### config.mk
export PLATFORM = asap7
export DESIGN_NAME = tile_ram_to_fifo
export DESIGN_NICKNAME = d
export VERILOG_FILES = /design/src/rtl/tile_ram_to_fifo.sv
export SDC_FILE = /design/constraint.sdc
export NUM_CORES = 1
export LEC_CHECK = 0
export BUFFER_PORTS_ARGS = -buffer_cell BUFx2_ASAP7_75t_R
export CELL_PAD_IN_SITES_DETAIL_PLACEMENT = 2
export CELL_PAD_IN_SITES_GLOBAL_PLACEMENT = 2
export CORE_MARGIN = 0.5
export CORE_UTILIZATION = 30
export CORNER = BC
export DETAILED_ROUTE_END_ITERATION = 7
export PLACE_DENSITY = 0.8
export SKIP_CTS_REPAIR_TIMING = 1
export SKIP_LAST_GASP = 1
export SYNTH_ARGS = -nofsm -noshare
export SYNTH_HDL_FRONTEND = slang
export SYNTH_SLANG_ARGS = --single-unit
### constraint.sdc
# times in ps, capacitances in fF
create_clock -name clk -period 260 [get_ports clk]
set_input_delay 39 -clock clk [delete_from_list [all_inputs] [get_ports clk]]
set_output_delay 39 -clock clk [all_outputs]
set_load 1 [all_outputs]
### src/rtl/tile_ram_to_fifo.sv
// Strided TR x TC tile loader: walks a row-major feature map, reads a fixed-latency RAM, pushes raster-ordered words to a FIFO.
// Optional LOAD_CHKSUM_EN adds an XOR checksum over every pushed word of the tile.
module tile_ram_to_fifo #(
    parameter int AW     = 32,
    parameter int DW     = 32,
    parameter int TR     = 64,
    parameter int TC     = 16,
    parameter int LINE   = 16,
    parameter int RD_LAT = 2
) (
    input  logic          clk,
    input  logic          rst,
    input  logic          start,
    input  logic [AW-1:0] base_addr,
    output logic          busy,
    output logic          done,
    output logic [AW-1:0] ram_addr,
    input  logic [DW-1:0] data_from_ram,
    output logic          fifo_push,
    output logic [DW-1:0] data_to_fifo,
    input  logic          fifo_almost_full
`ifdef LOAD_CHKSUM_EN
    ,
    output logic [DW-1:0] chksum
`endif
);

    localparam int RW = (TR > 1) ? $clog2(TR) : 1;
    localparam int CW = (TC > 1) ? $clog2(TC) : 1;

    typedef enum logic [1:0] {IDLE, ISSUE, DRAIN, DONE} state_t;

    state_t            state, state_nxt;
    logic [RW-1:0]     row;
    logic [CW-1:0]     col;
    logic [AW-1:0]     row_base;
    logic [RD_LAT-1:0] vld_pipe;
    logic              issue, start_ok, last_col, last_elem;

    assign last_col  = (col == CW'(TC - 1));
    assign last_elem = last_col && (row == RW'(TR - 1));

    always_ff @(posedge clk or negedge rst) begin
        if (!rst) state <= IDLE;
        else      state <= state_nxt;
    end

    always_comb begin
        state_nxt = state;
        case (state)
            IDLE:    if (start) state_nxt = ISSUE;
            ISSUE:   if (issue && last_elem) state_nxt = DRAIN;
            // The push register is part of the pipeline: wait for the last push to leave it.
            DRAIN:   if (vld_pipe == '0 && !fifo_push) state_nxt = DONE;
            DONE:    state_nxt = IDLE;
            default: state_nxt = IDLE;
        endcase
    end

    always_comb begin
        busy     = (state == ISSUE) || (state == DRAIN);
        done     = (state == DONE);
        issue    = (state == ISSUE) && !fifo_almost_full;
        start_ok = (state == IDLE) && start;
    end

    // ram_addr is preloaded with base on start, so element (0,0) is on the bus in the first ISSUE cycle.
    always_ff @(posedge clk or negedge rst) begin
        if (!rst) begin
            row          <= '0;
            col          <= '0;
            row_base     <= '0;
            ram_addr     <= '0;
            vld_pipe     <= '0;
            fifo_push    <= 1'b0;
            data_to_fifo <= '0;
        end else begin
            vld_pipe  <= (vld_pipe << 1) | RD_LAT'(issue);
            fifo_push <= vld_pipe[RD_LAT-1];
            if (vld_pipe[RD_LAT-1]) data_to_fifo <= data_from_ram;
            if (start_ok) begin
                row      <= '0;
                col      <= '0;
                row_base <= base_addr;
                ram_addr <= base_addr;
            end else if (issue) begin
                if (last_col) begin
                    col      <= '0;
                    row      <= last_elem ? '0 : row + RW'(1);
                    row_base <= row_base + AW'(LINE);
                    ram_addr <= row_base + AW'(LINE);
                end else begin
                    col      <= col + CW'(1);
                    ram_addr <= ram_addr + AW'(1);
                end
            end
        end
    end

`ifdef LOAD_CHKSUM_EN
    always_ff @(posedge clk or negedge rst) begin
        if (!rst)           chksum <= '0;
        else if (start_ok)  chksum <= '0;
        else if (fifo_push) chksum <= chksum ^ data_to_fifo;
    end
`endif

endmodule

==> results.sh, run 1 <==
export IMPL_status="finished clean"
export IMPL_grt_total_usage_pct=9.26
export IMPL_p_sw_w=0.00130
export IMPL_pre_cts_slack_ps=5.95
export IMPL_slowest_stage="DFFASRHQNx1"
export IMPL_instances_no_fill=1172
export IMPL_drtAntennaViolNets=0
export IMPL_r2r_start="ram_addr[2]"
export IMPL_cp_common_cell="OR5x1"
export IMPL_grt_pass1_wl_um=4270
export IMPL_crit_required_ps=309
export IMPL_final_util_pct=38.8
export IMPL_path_class="reg -> reg"
export IMPL_power_leakage_nw=65.3
export IMPL_start_util_pct=30.7
export IMPL_finalHoldViolCount=0
export IMPL_rr_worst_depth=6
export IMPL_rows=66
export IMPL_pwr_share_clk_pct=10.6
export IMPL_rsz0062_at_grt="no"
export IMPL_fin_nets=1104
export IMPL_cp_start_kind="flop"
export IMPL_ys_types=36
export IMPL_totalWireLength_um=2900
export IMPL_vias=8417
export IMPL_fp_dieW_um=19.1
export IMPL_synth_seq_cells=111
export IMPL_drive_gt1_share_pct=39.6
export IMPL_ys_seq_area_share_pct=42.7
export IMPL_dr_pass1_iters=4
export IMPL_min_period_ps=253
export IMPL_hpwl_um=2100
export IMPL_slew_viol_final=0
export IMPL_hp_class="in -> async"
export IMPL_cts_tree="done"
export IMPL_synth_warnings=1
export IMPL_clock_skew_ps=6.60
export IMPL_via_per_inst=7.18
export IMPL_place_gp_congestion=0.571
export IMPL_clock_path_buffers=2
export IMPL_worstPathMaxFanout=4
export IMPL_setup_viol=0
export IMPL_p_int_w=0.00208
export IMPL_port_buffers=134
export IMPL_clkTransAtPathRegs_ps=25
export IMPL_grt_max_degree=40
export IMPL_first_global_vias=7805
export IMPL_r2r_end="ram_addr[21]"
export IMPL_vdd_drop_max_mv=5.18
export IMPL_num_antenna_cells=0
export IMPL_relSlewSlack_pct=57.8
export IMPL_route_detailed_drc=0
export IMPL_root_buffer="BUFx4"
export IMPL_power_density_nw_per_um2=27100
export IMPL_synthesis_instances=723
export IMPL_die_area_um2=366
export IMPL_cts_buffers=9
export IMPL_reg2reg_slack_ps=7
export IMPL_tns_ps=0
export IMPL_tightestPinTransition_ps=135
export IMPL_insertion_delay_ps=55
export IMPL_drt_iter0_markers=185
export IMPL_maxCapViolCount=0
export IMPL_fin_ws_ps=7.39
export IMPL_cp_arrival_ps=302
export IMPL_power_frac_seq_pct=35.1
export IMPL_htree_levels=3
export IMPL_io_pins=135
export IMPL_core_area_um2=321
export IMPL_cts_sinks=111
export IMPL_syn_area_um2=98.6
export IMPL_critPathMaxStageDelay_ps=46
export IMPL_cp_cell_sequence="OR5x1, OR4x2, OR5x1, OR5x1, AO32x1, OA21x2"
export IMPL_area_delta_synth_final_pct=26.5
export IMPL_p_comb_share_pct=54.3
export IMPL_fmax_mhz=3960
export IMPL_overflow=0
export IMPL_die_h_um=19.1
export IMPL_power_w=0.00339
export IMPL_mostFrequentLayoutCells="171 x BUFx2, 111 x DFFASRHQNx1, 111 x TIEHIx1, 90 x INVx1, 82 x AO21x1"
export IMPL_wire_per_inst_um=2.47
export IMPL_end_kind="flop"
export IMPL_final_common_cell="BUFx2"
export IMPL_avgSynthCellArea_um2=0.136
export IMPL_sw_frac_of_total_pct=38.5
export IMPL_timing_final_crit_share_pct=97.2
export IMPL_dp_cells=1119
==> logic make-up after synthesis <==
family | Yosys count | synth area share (%)
xor+xnor | 23 | 3.76
simple gates | 224 | 20.9
flops | 111 | 42.7
compound gates | 227 | 25.1
buf+inv | 137 | 7.48
other cells | 1 | 0.0444
==> critical path: cells and delay by family, from the launching register on <==
kind,cells,cell delay [ps]
simple gates,4,161
flops,1,46
compound gates,2,41
==> layout make-up <==
type | instances | area [um^2]
Tie cell | 111 | 4.86
Fill cell | 2002 | 197
Inverter | 90 | 3.94
Tap cell | 132 | 3.85
Clock inverter | 5 | 0.700
Clock buffer | 10 | 1.15
Multi-Input combinational cell | 474 | 49.3
Timing Repair Buffer | 239 | 18.9
Sequential cell | 111 | 42.1
==> sequential cells by signal (all words and copies together), names as in the netlist <==
signal	flops
row_base	32
col	4
vld_pipe	2
row	6
data_to_fifo	32
ram_addr	32
fifo_push	1
state	2
==> cells in the mapped netlist <==
cell type | instances | share of area [%]
DFFASRHQNx1 | 111 | 43
INVx1 | 90 | 4.0
AO21x1 | 82 | 7.3
AND2x2 | 58 | 5.1
BUFx2 | 46 | 3.4
OR3x1 | 46 | 4.1
OA21x2 | 33 | 3.4
OAI21x1 | 32 | 3.8
NOR2x1 | 25 | 2.2
NAND2x1 | 20 | 1.8
AND3x1 | 19 | 1.7
OA211x2 | 19 | 2.2
OR4x1 | 19 | 2.0
XNOR2x2 | 16 | 2.6
OR2x2 | 14 | 1.2
AO221x1 | 13 | 1.9
OR5x1 | 13 | 1.5
AOI21x1 | 12 | 1.4
AO22x1 | 10 | 1.3
AOI22x1 | 9 | 1.3
AO32x1 | 8 | 0.95
XOR2x2 | 6 | 0.98
AND4x1 | 4 | 0.41
OA22x2 | 3 | 0.44
AOI211x1 | 2 | 0.35
NOR3x1 | 2 | 0.33
OR4x2 | 2 | 0.24
AO221x2 | 1 | 0.16
AO222x2 | 1 | 0.18
BUFx3 | 1 | 0.089
NAND3x1 | 1 | 0.16
OA222x2 | 1 | 0.18
OAI22x1 | 1 | 0.15
OR2x4 | 1 | 0.12
TIEHIx1 | 1 | 0.044
XNOR2x1 | 1 | 0.18
==> layer usage <==
| layer | part of all wire, % | routed length [um] | GRT usage [%] |
|---|---|---|---|
| M2 | 40 | 1160 | 22.3 |
| M3 | 50 | 1450 | 18.6 |
| M4 | 7.6 | 221 | 2.27 |
| M5 | 2.1 | 62 | 1.88 |
| M6 | 0 | 0 | 0 |
| M7 | 0 | 0 | 0 |
==> per-stage QoR <==
stage | area (um^2) | hold WS, ps
detailed placement | 120 | 35.3
finish | 125 | 2.44
CTS | 122 | -7.41
global placement | 120 | 34.8
floorplan | 103 | 22.1
global route | 125 | 0.588
==> power by group through the flow <==
stage	Combinational (W)	Clock, W	Sequential [W]
3_3_place_gp	0.00180	0	0.00120
6_report	0.00184	0.000359	0.00119
2_1_floorplan	0.00124	0	0.00125
5_1_grt	0.00192	0.000381	0.00121
4_1_cts	0.00182	0.000364	0.00119
3_5_place_dp	0.00181	0	0.00121
==> worst max path at each step <==
stage	startpoint	to	slack (ps)	cells after the start
floorplan	ram_addr[3]	ram_addr[22]	-6	7
global placement	row_base[6]	ram_addr[29]	10	6
global route	row_base[6]	ram_addr[29]	2	6
detailed placement	row_base[6]	ram_addr[29]	6	6
CTS	row_base[6]	row_base[29]	0.8	6
finish	ram_addr[2]	ram_addr[21]	7	6
Power figures use the tool's default switching activity.
==> run 2, diff against run 1 <==
- CORE_UTILIZATION: 30 -> 34
- PLACE_DENSITY: 0.8 -> 0.88
==> run 2 against run 1 <==
Compared with the run above:
- final cell count increased by 0.68%
- global-route usage is 1.3 points higher
- die area is 11% lower
- combinational power about the same
- count of clock-buffer cells in the layout fell by 1
- critical path depth is 1 higher
- non-clock buffer count is 15 higher
- power rose by 1.9%
- critical path type unchanged
- critical endpoint is now ram_addr[26]
- largest cell class unchanged
- largest power group unchanged
- highest routed layer unchanged
==> results.sh, run 2 (synthesis results as in run 1) <==
export IMPL_status="finished clean"
export IMPL_setup_viol=0
export IMPL_dp_cells=1121
export IMPL_vdd_drop_max_mv=5.30
export IMPL_fin_nets=1119
export IMPL_num_antenna_cells=0
export IMPL_io_pins=135
export IMPL_top_regs="data_to_fifo: 32 flops, ram_addr: 32 flops, row_base: 32 flops"
export IMPL_drive_gt1_share_pct=40.4
export IMPL_rsz0062_at_grt="no"
export IMPL_instances_no_fill=1180
export IMPL_via_per_inst=7.25
export IMPL_core_area_um2=284
export IMPL_port_buffers=134
export IMPL_cts_sinks=111
export IMPL_reg2reg_slack_ps=4
export IMPL_hp_class="in -> reg"
export IMPL_fmax_mhz=3910
export IMPL_root_buffer="BUFx4"
export IMPL_grt_pass1_wl_um=4300
export IMPL_cp_start_kind="flop"
export IMPL_path_class="reg -> reg"
export IMPL_slew_viol_final=0
export IMPL_clock_skew_ps=7.10
export IMPL_rr_worst_depth=7
export IMPL_hpwl_um=2160
export IMPL_holdPathEnd="ram_addr[13]"
export IMPL_drt_iter0_markers=201
export IMPL_holdPathStages=2
export IMPL_grt_total_usage_pct=10.5
export IMPL_final_common_cell="BUFx2"
export IMPL_tightestPinTransition_ps=103
export IMPL_start_util_pct=34.7
export IMPL_crit_required_ps=302
export IMPL_cts_tree="done"
export IMPL_min_period_ps=256
export IMPL_fp_dieW_um=18.0
export IMPL_place_gp_congestion=0.569
export IMPL_overflow=0
export IMPL_die_area_um2=325
export IMPL_first_global_vias=8068
export IMPL_wire_per_inst_um=2.58
export IMPL_grt_max_degree=48
export IMPL_finalHoldViolCount=0
export IMPL_r2r_start="ram_addr[3]"
export IMPL_rows=62
export IMPL_r2r_end="ram_addr[26]"
export IMPL_dr_pass1_iters=4
export IMPL_power_density_nw_per_um2=27400
export IMPL_clkTransAtPathRegs_ps=31
export IMPL_timing_final_crit_share_pct=98.4
export IMPL_mostFrequentLayoutCells="176 x BUFx2, 111 x DFFASRHQNx1, 111 x TIEHIx1, 90 x INVx1, 82 x AO21x1"
export IMPL_vias=8550
export IMPL_maxCapViolCount=0
export IMPL_end_kind="flop"
export IMPL_insertion_delay_ps=55
export IMPL_relSlewSlack_pct=67.8
export IMPL_hold_start="base_addr[13]"
export IMPL_totalWireLength_um=3050
export IMPL_clock_path_buffers=2
export IMPL_tns_ps=0
export IMPL_cp_arrival_ps=297
export IMPL_worstPathMaxFanout=6
export IMPL_htree_levels=3
export IMPL_drtAntennaViolNets=0
export IMPL_cts_buffers=9
export IMPL_area_delta_synth_final_pct=27.9
export IMPL_power_leakage_nw=66.4
export IMPL_die_h_um=18.0
export IMPL_route_detailed_drc=0
run 2: cell types whose count changed in the layout (fill, tap and decap cells not counted):
cell and change:
CKINVDCx8 +2, BUFx6f -3, INVx11 +1, BUFx2 +5
BUFx3 +13, INVx3 -1, CKINVDCx5p33 -1, CKINVDCx6p67 +1
OR3x2 -1, BUFx12 -1, OR3x1 +1
run 2: final cells by class:
type / instances / area [um^2]
clock buffers: 9 / 0.919
clock inverters: 7 / 1.49
repair buffers: 254 / 20.0
fillers: 1849 / 158
inverters: 90 / 3.94
multi-input cells: 474 / 49.3
tie cells: 111 / 4.86
flip-flops and latches: 111 / 42.1
well taps: 124 / 3.62
run 2: how the worst max path moves through the flow:
stage / to / slack, ps / from
3_5_place_dp: ram_addr[29] / 10 / row_base[6]
6_report: ram_addr[26] / 4 / ram_addr[3]
4_1_cts: ram_addr[22] / 3 / ram_addr[4]
3_3_place_gp: ram_addr[22] / 13 / ram_addr[4]
5_1_grt: ram_addr[29] / 2 / row_base[6]
2_1_floorplan: ram_addr[22] / -6 / ram_addr[3]
run 2: critical path, stage by stage, from the launching register on:
cell	delay [ps]
DFFASRHQNx1	48
OR5x1	44
OR4x1	40
BUFx6f	20
OR4x1	36
AND2x2	19
OA211x2	22
AOI21x1	10
run 2: where the power goes:
| group | internal [W] | leakage (nW) | switching (W) |
|---|---|---|---|
| Combinational | 0.000986 | 51.9 | 0.000880 |
| Sequential | 0.000987 | 13.0 | 0.000211 |
| Clock | 0.000118 | 1.50 | 0.000270 |
run 2: per-stage QoR:
stage	setup slack [ps]	area (um^2)	hold slack [ps]	util [%]	power [W]
finish	4.28	126	4.15	44.4	0.00345
global placement	13.1	121	35.0	42.5	0.00301
global route	2.36	126	0.557	44.4	0.00356
floorplan	-5.54	103	22.1	-	0.00249
CTS	3.04	123	-8.08	43.3	0.00342
detailed placement	9.62	121	36.4	42.5	0.00304
run 2: layer usage:
layer / routed length (um) / global-route usage, % / part of all wire [%]
M2: 1110 / 24.2 / 36
M3: 1600 / 22.6 / 52
M4: 268 / 2.13 / 8.8
M5: 78 / 2.30 / 2.6
M6: 0 / 0 / 0
M7: 0 / 0 / 0
==> run 3, diff against run 2 <==
- CELL_PAD_IN_SITES_DETAIL_PLACEMENT: 2 -> 1
- CELL_PAD_IN_SITES_GLOBAL_PLACEMENT: 2 -> 1
- CORE_UTILIZATION: 34 -> 41
==> run 3 against run 2 <==
Compared with the run above:
- combinational power is essentially flat
- routed wire length decreased by 10%
- die area decreased by 16%
- final area is 0.43% higher
- flip-flop and latch count stayed put
- register-to-register slack about the same
- via count barely moved
- maximum frequency increased by 0.11%
- sequential power hardly changed
- core utilization grew 8.9 points
==> results.sh, run 3 (synthesis results as in run 1) <==
export IMPL_drive_gt1_share_pct=40.3
export IMPL_timing_final_crit_share_pct=98.2
export IMPL_grt_max_degree=38
export IMPL_power_leakage_nw=66.5
export IMPL_insertion_delay_ps=54
export IMPL_design_area_um2=127
export IMPL_clock_skew_ps=5.64
export IMPL_power_density_nw_per_um2=27300
export IMPL_final_common_cell="BUFx2"
export IMPL_cp_start_kind="flop"
export IMPL_first_global_vias=7771
export IMPL_maxCapViolCount=0
export IMPL_cp_common_cell="OR4x1"
export IMPL_route_m3_wl_um=1380
export IMPL_cp_arrival_ps=294
export IMPL_mostFrequentLayoutCells="176 x BUFx2, 111 x DFFASRHQNx1, 111 x TIEHIx1, 90 x INVx1, 82 x AO21x1"
export IMPL_cts_sinks=111
export IMPL_via_per_inst=7.31
export IMPL_top_regs="data_to_fifo: 32 flops, ram_addr: 32 flops, row_base: 32 flops"
export IMPL_grt_pass1_wl_um=4040
export IMPL_root_buffer="BUFx4"
export IMPL_rsz0062_at_grt="no"
export IMPL_clkTransAtPathRegs_ps=33
export IMPL_dp_cells=1112
export IMPL_tightestPinTransition_ps=156
export IMPL_dr_pass1_iters=3
export IMPL_grt_total_usage_pct=11.8
export IMPL_vdd_drop_max_mv=6.04
export IMPL_cts_buffers=9
export IMPL_critPathMaxStageDelay_ps=47
export IMPL_fmax_mhz=3920
export IMPL_status="finished clean"
export IMPL_min_period_ps=255
export IMPL_place_area_um2=120
export IMPL_crit_required_ps=299
export IMPL_drt_iter0_markers=249
export IMPL_htree_levels=3
export IMPL_finalHoldViolCount=0
export IMPL_setup_viol=0
export IMPL_slowest_stage="DFFASRHQNx1"
export IMPL_vias=8551
export IMPL_drtAntennaViolNets=0
export IMPL_route_detailed_drc=0
export IMPL_num_antenna_cells=0
export IMPL_cp_cell_sequence="OR5x1, OR4x1, BUFx6f, OR4x1, AND2x2, OA211x2, AOI21x1"
export IMPL_worstPathMaxFanout=8
export IMPL_end_kind="flop"
export IMPL_clock_path_buffers=2
export IMPL_fp_dieW_um=16.5
export IMPL_place_gp_congestion=0.571
export IMPL_rows=57
export IMPL_fill_cells=1705
export IMPL_hp_class="in -> reg"
export IMPL_totalWireLength_um=2730
export IMPL_relSlewSlack_pct=51.4
export IMPL_path_class="reg -> reg"
export IMPL_die_area_um2=273
export IMPL_power_w=0.00346
export IMPL_start_util_pct=41.5
export IMPL_area_delta_synth_final_pct=28.5
export IMPL_slew_viol_final=0
export IMPL_final_util_pct=53.3
export IMPL_hpwl_um=2000
export IMPL_fin_nets=1119
export IMPL_overflow=0
export IMPL_instances_no_fill=1170
export IMPL_port_buffers=134
export IMPL_cts_tree="done"
export IMPL_die_h_um=16.5
export IMPL_io_pins=135
export IMPL_wl_m4_um=294
export IMPL_wire_per_inst_um=2.34
export IMPL_core_area_um2=238
export IMPL_m2_length_um=980
## run 3: changes by cell type in the layout (fill, tap and decap cells not counted), sizes merged
| cell | previous run | this run |
|---|---|---|
| CKINVDC | 3 | 7 |
| INV | 94 | 90 |
## run 3: stage by stage
step                      TNS (ps)  worst slack [ps]  hold slack (ps)
after floorplan              -10.1             -5.54             22.1
after detailed placement         0              11.1             36.2
after CTS                        0              5.34            -8.34
after global routing             0             0.462             1.50
final                            0              4.58             3.56
after global placement           0              15.8             35.9
## run 3: path summary, 6_finish.rpt
check	startpoint	to	slack, ps	cells past startpoint
max	ram_addr[4]	ram_addr[26]	5	7
min	data_from_ram[13]	data_to_fifo[13]	4	3
max reg2reg	ram_addr[4]	ram_addr[26]	5	7
min reg2reg	vld_pipe[0]	vld_pipe[1]	35	1
max in group asynchronous	rst	row_base[8]	176	2
min in group asynchronous	rst	row_base[25]	4	1
## run 3: worst max-delay path, delay by kind of cell, from the launching register on
kind / cells / cell delay (ps)
buffers and inverters: 1 / 22
AOI/OAI and AO/OA: 2 / 32
and+or+nand+nor: 4 / 137
DFF: 1 / 47
## run 3: layer usage
layer / vias to the layer above / part of all wire [%] / track usage [%]
M7: - / 0 / 0
M6: 0 / 0 / 0
M5: 0 / 2.8 / 2.50
M4: 96 / 11 / 2.39
M3: 618 / 51 / 24.4
M2: 4781 / 36 / 28.5
M1: 3056 / - / -
## run 3: final cells by class
cell class                      count  area [um^2]  area share [%]
Clock buffer                        9        0.919           0.725
Multi-Input combinational cell    474         49.1            38.8
Timing Repair Buffer              254         20.1            15.8
Sequential cell                   111         42.1            33.2
Tie cell                          111         4.86            3.83
Clock inverter                      7         2.39            1.89
Inverter                           90         3.94            3.11
Tap cell                          114         3.32            2.62
## run 3: power breakdown
group          switching [W]  internal [W]  total [W]
clock               0.000287      0.000127   0.000414
combinational       0.000870      0.000986    0.00186
sequential          0.000201      0.000987    0.00119
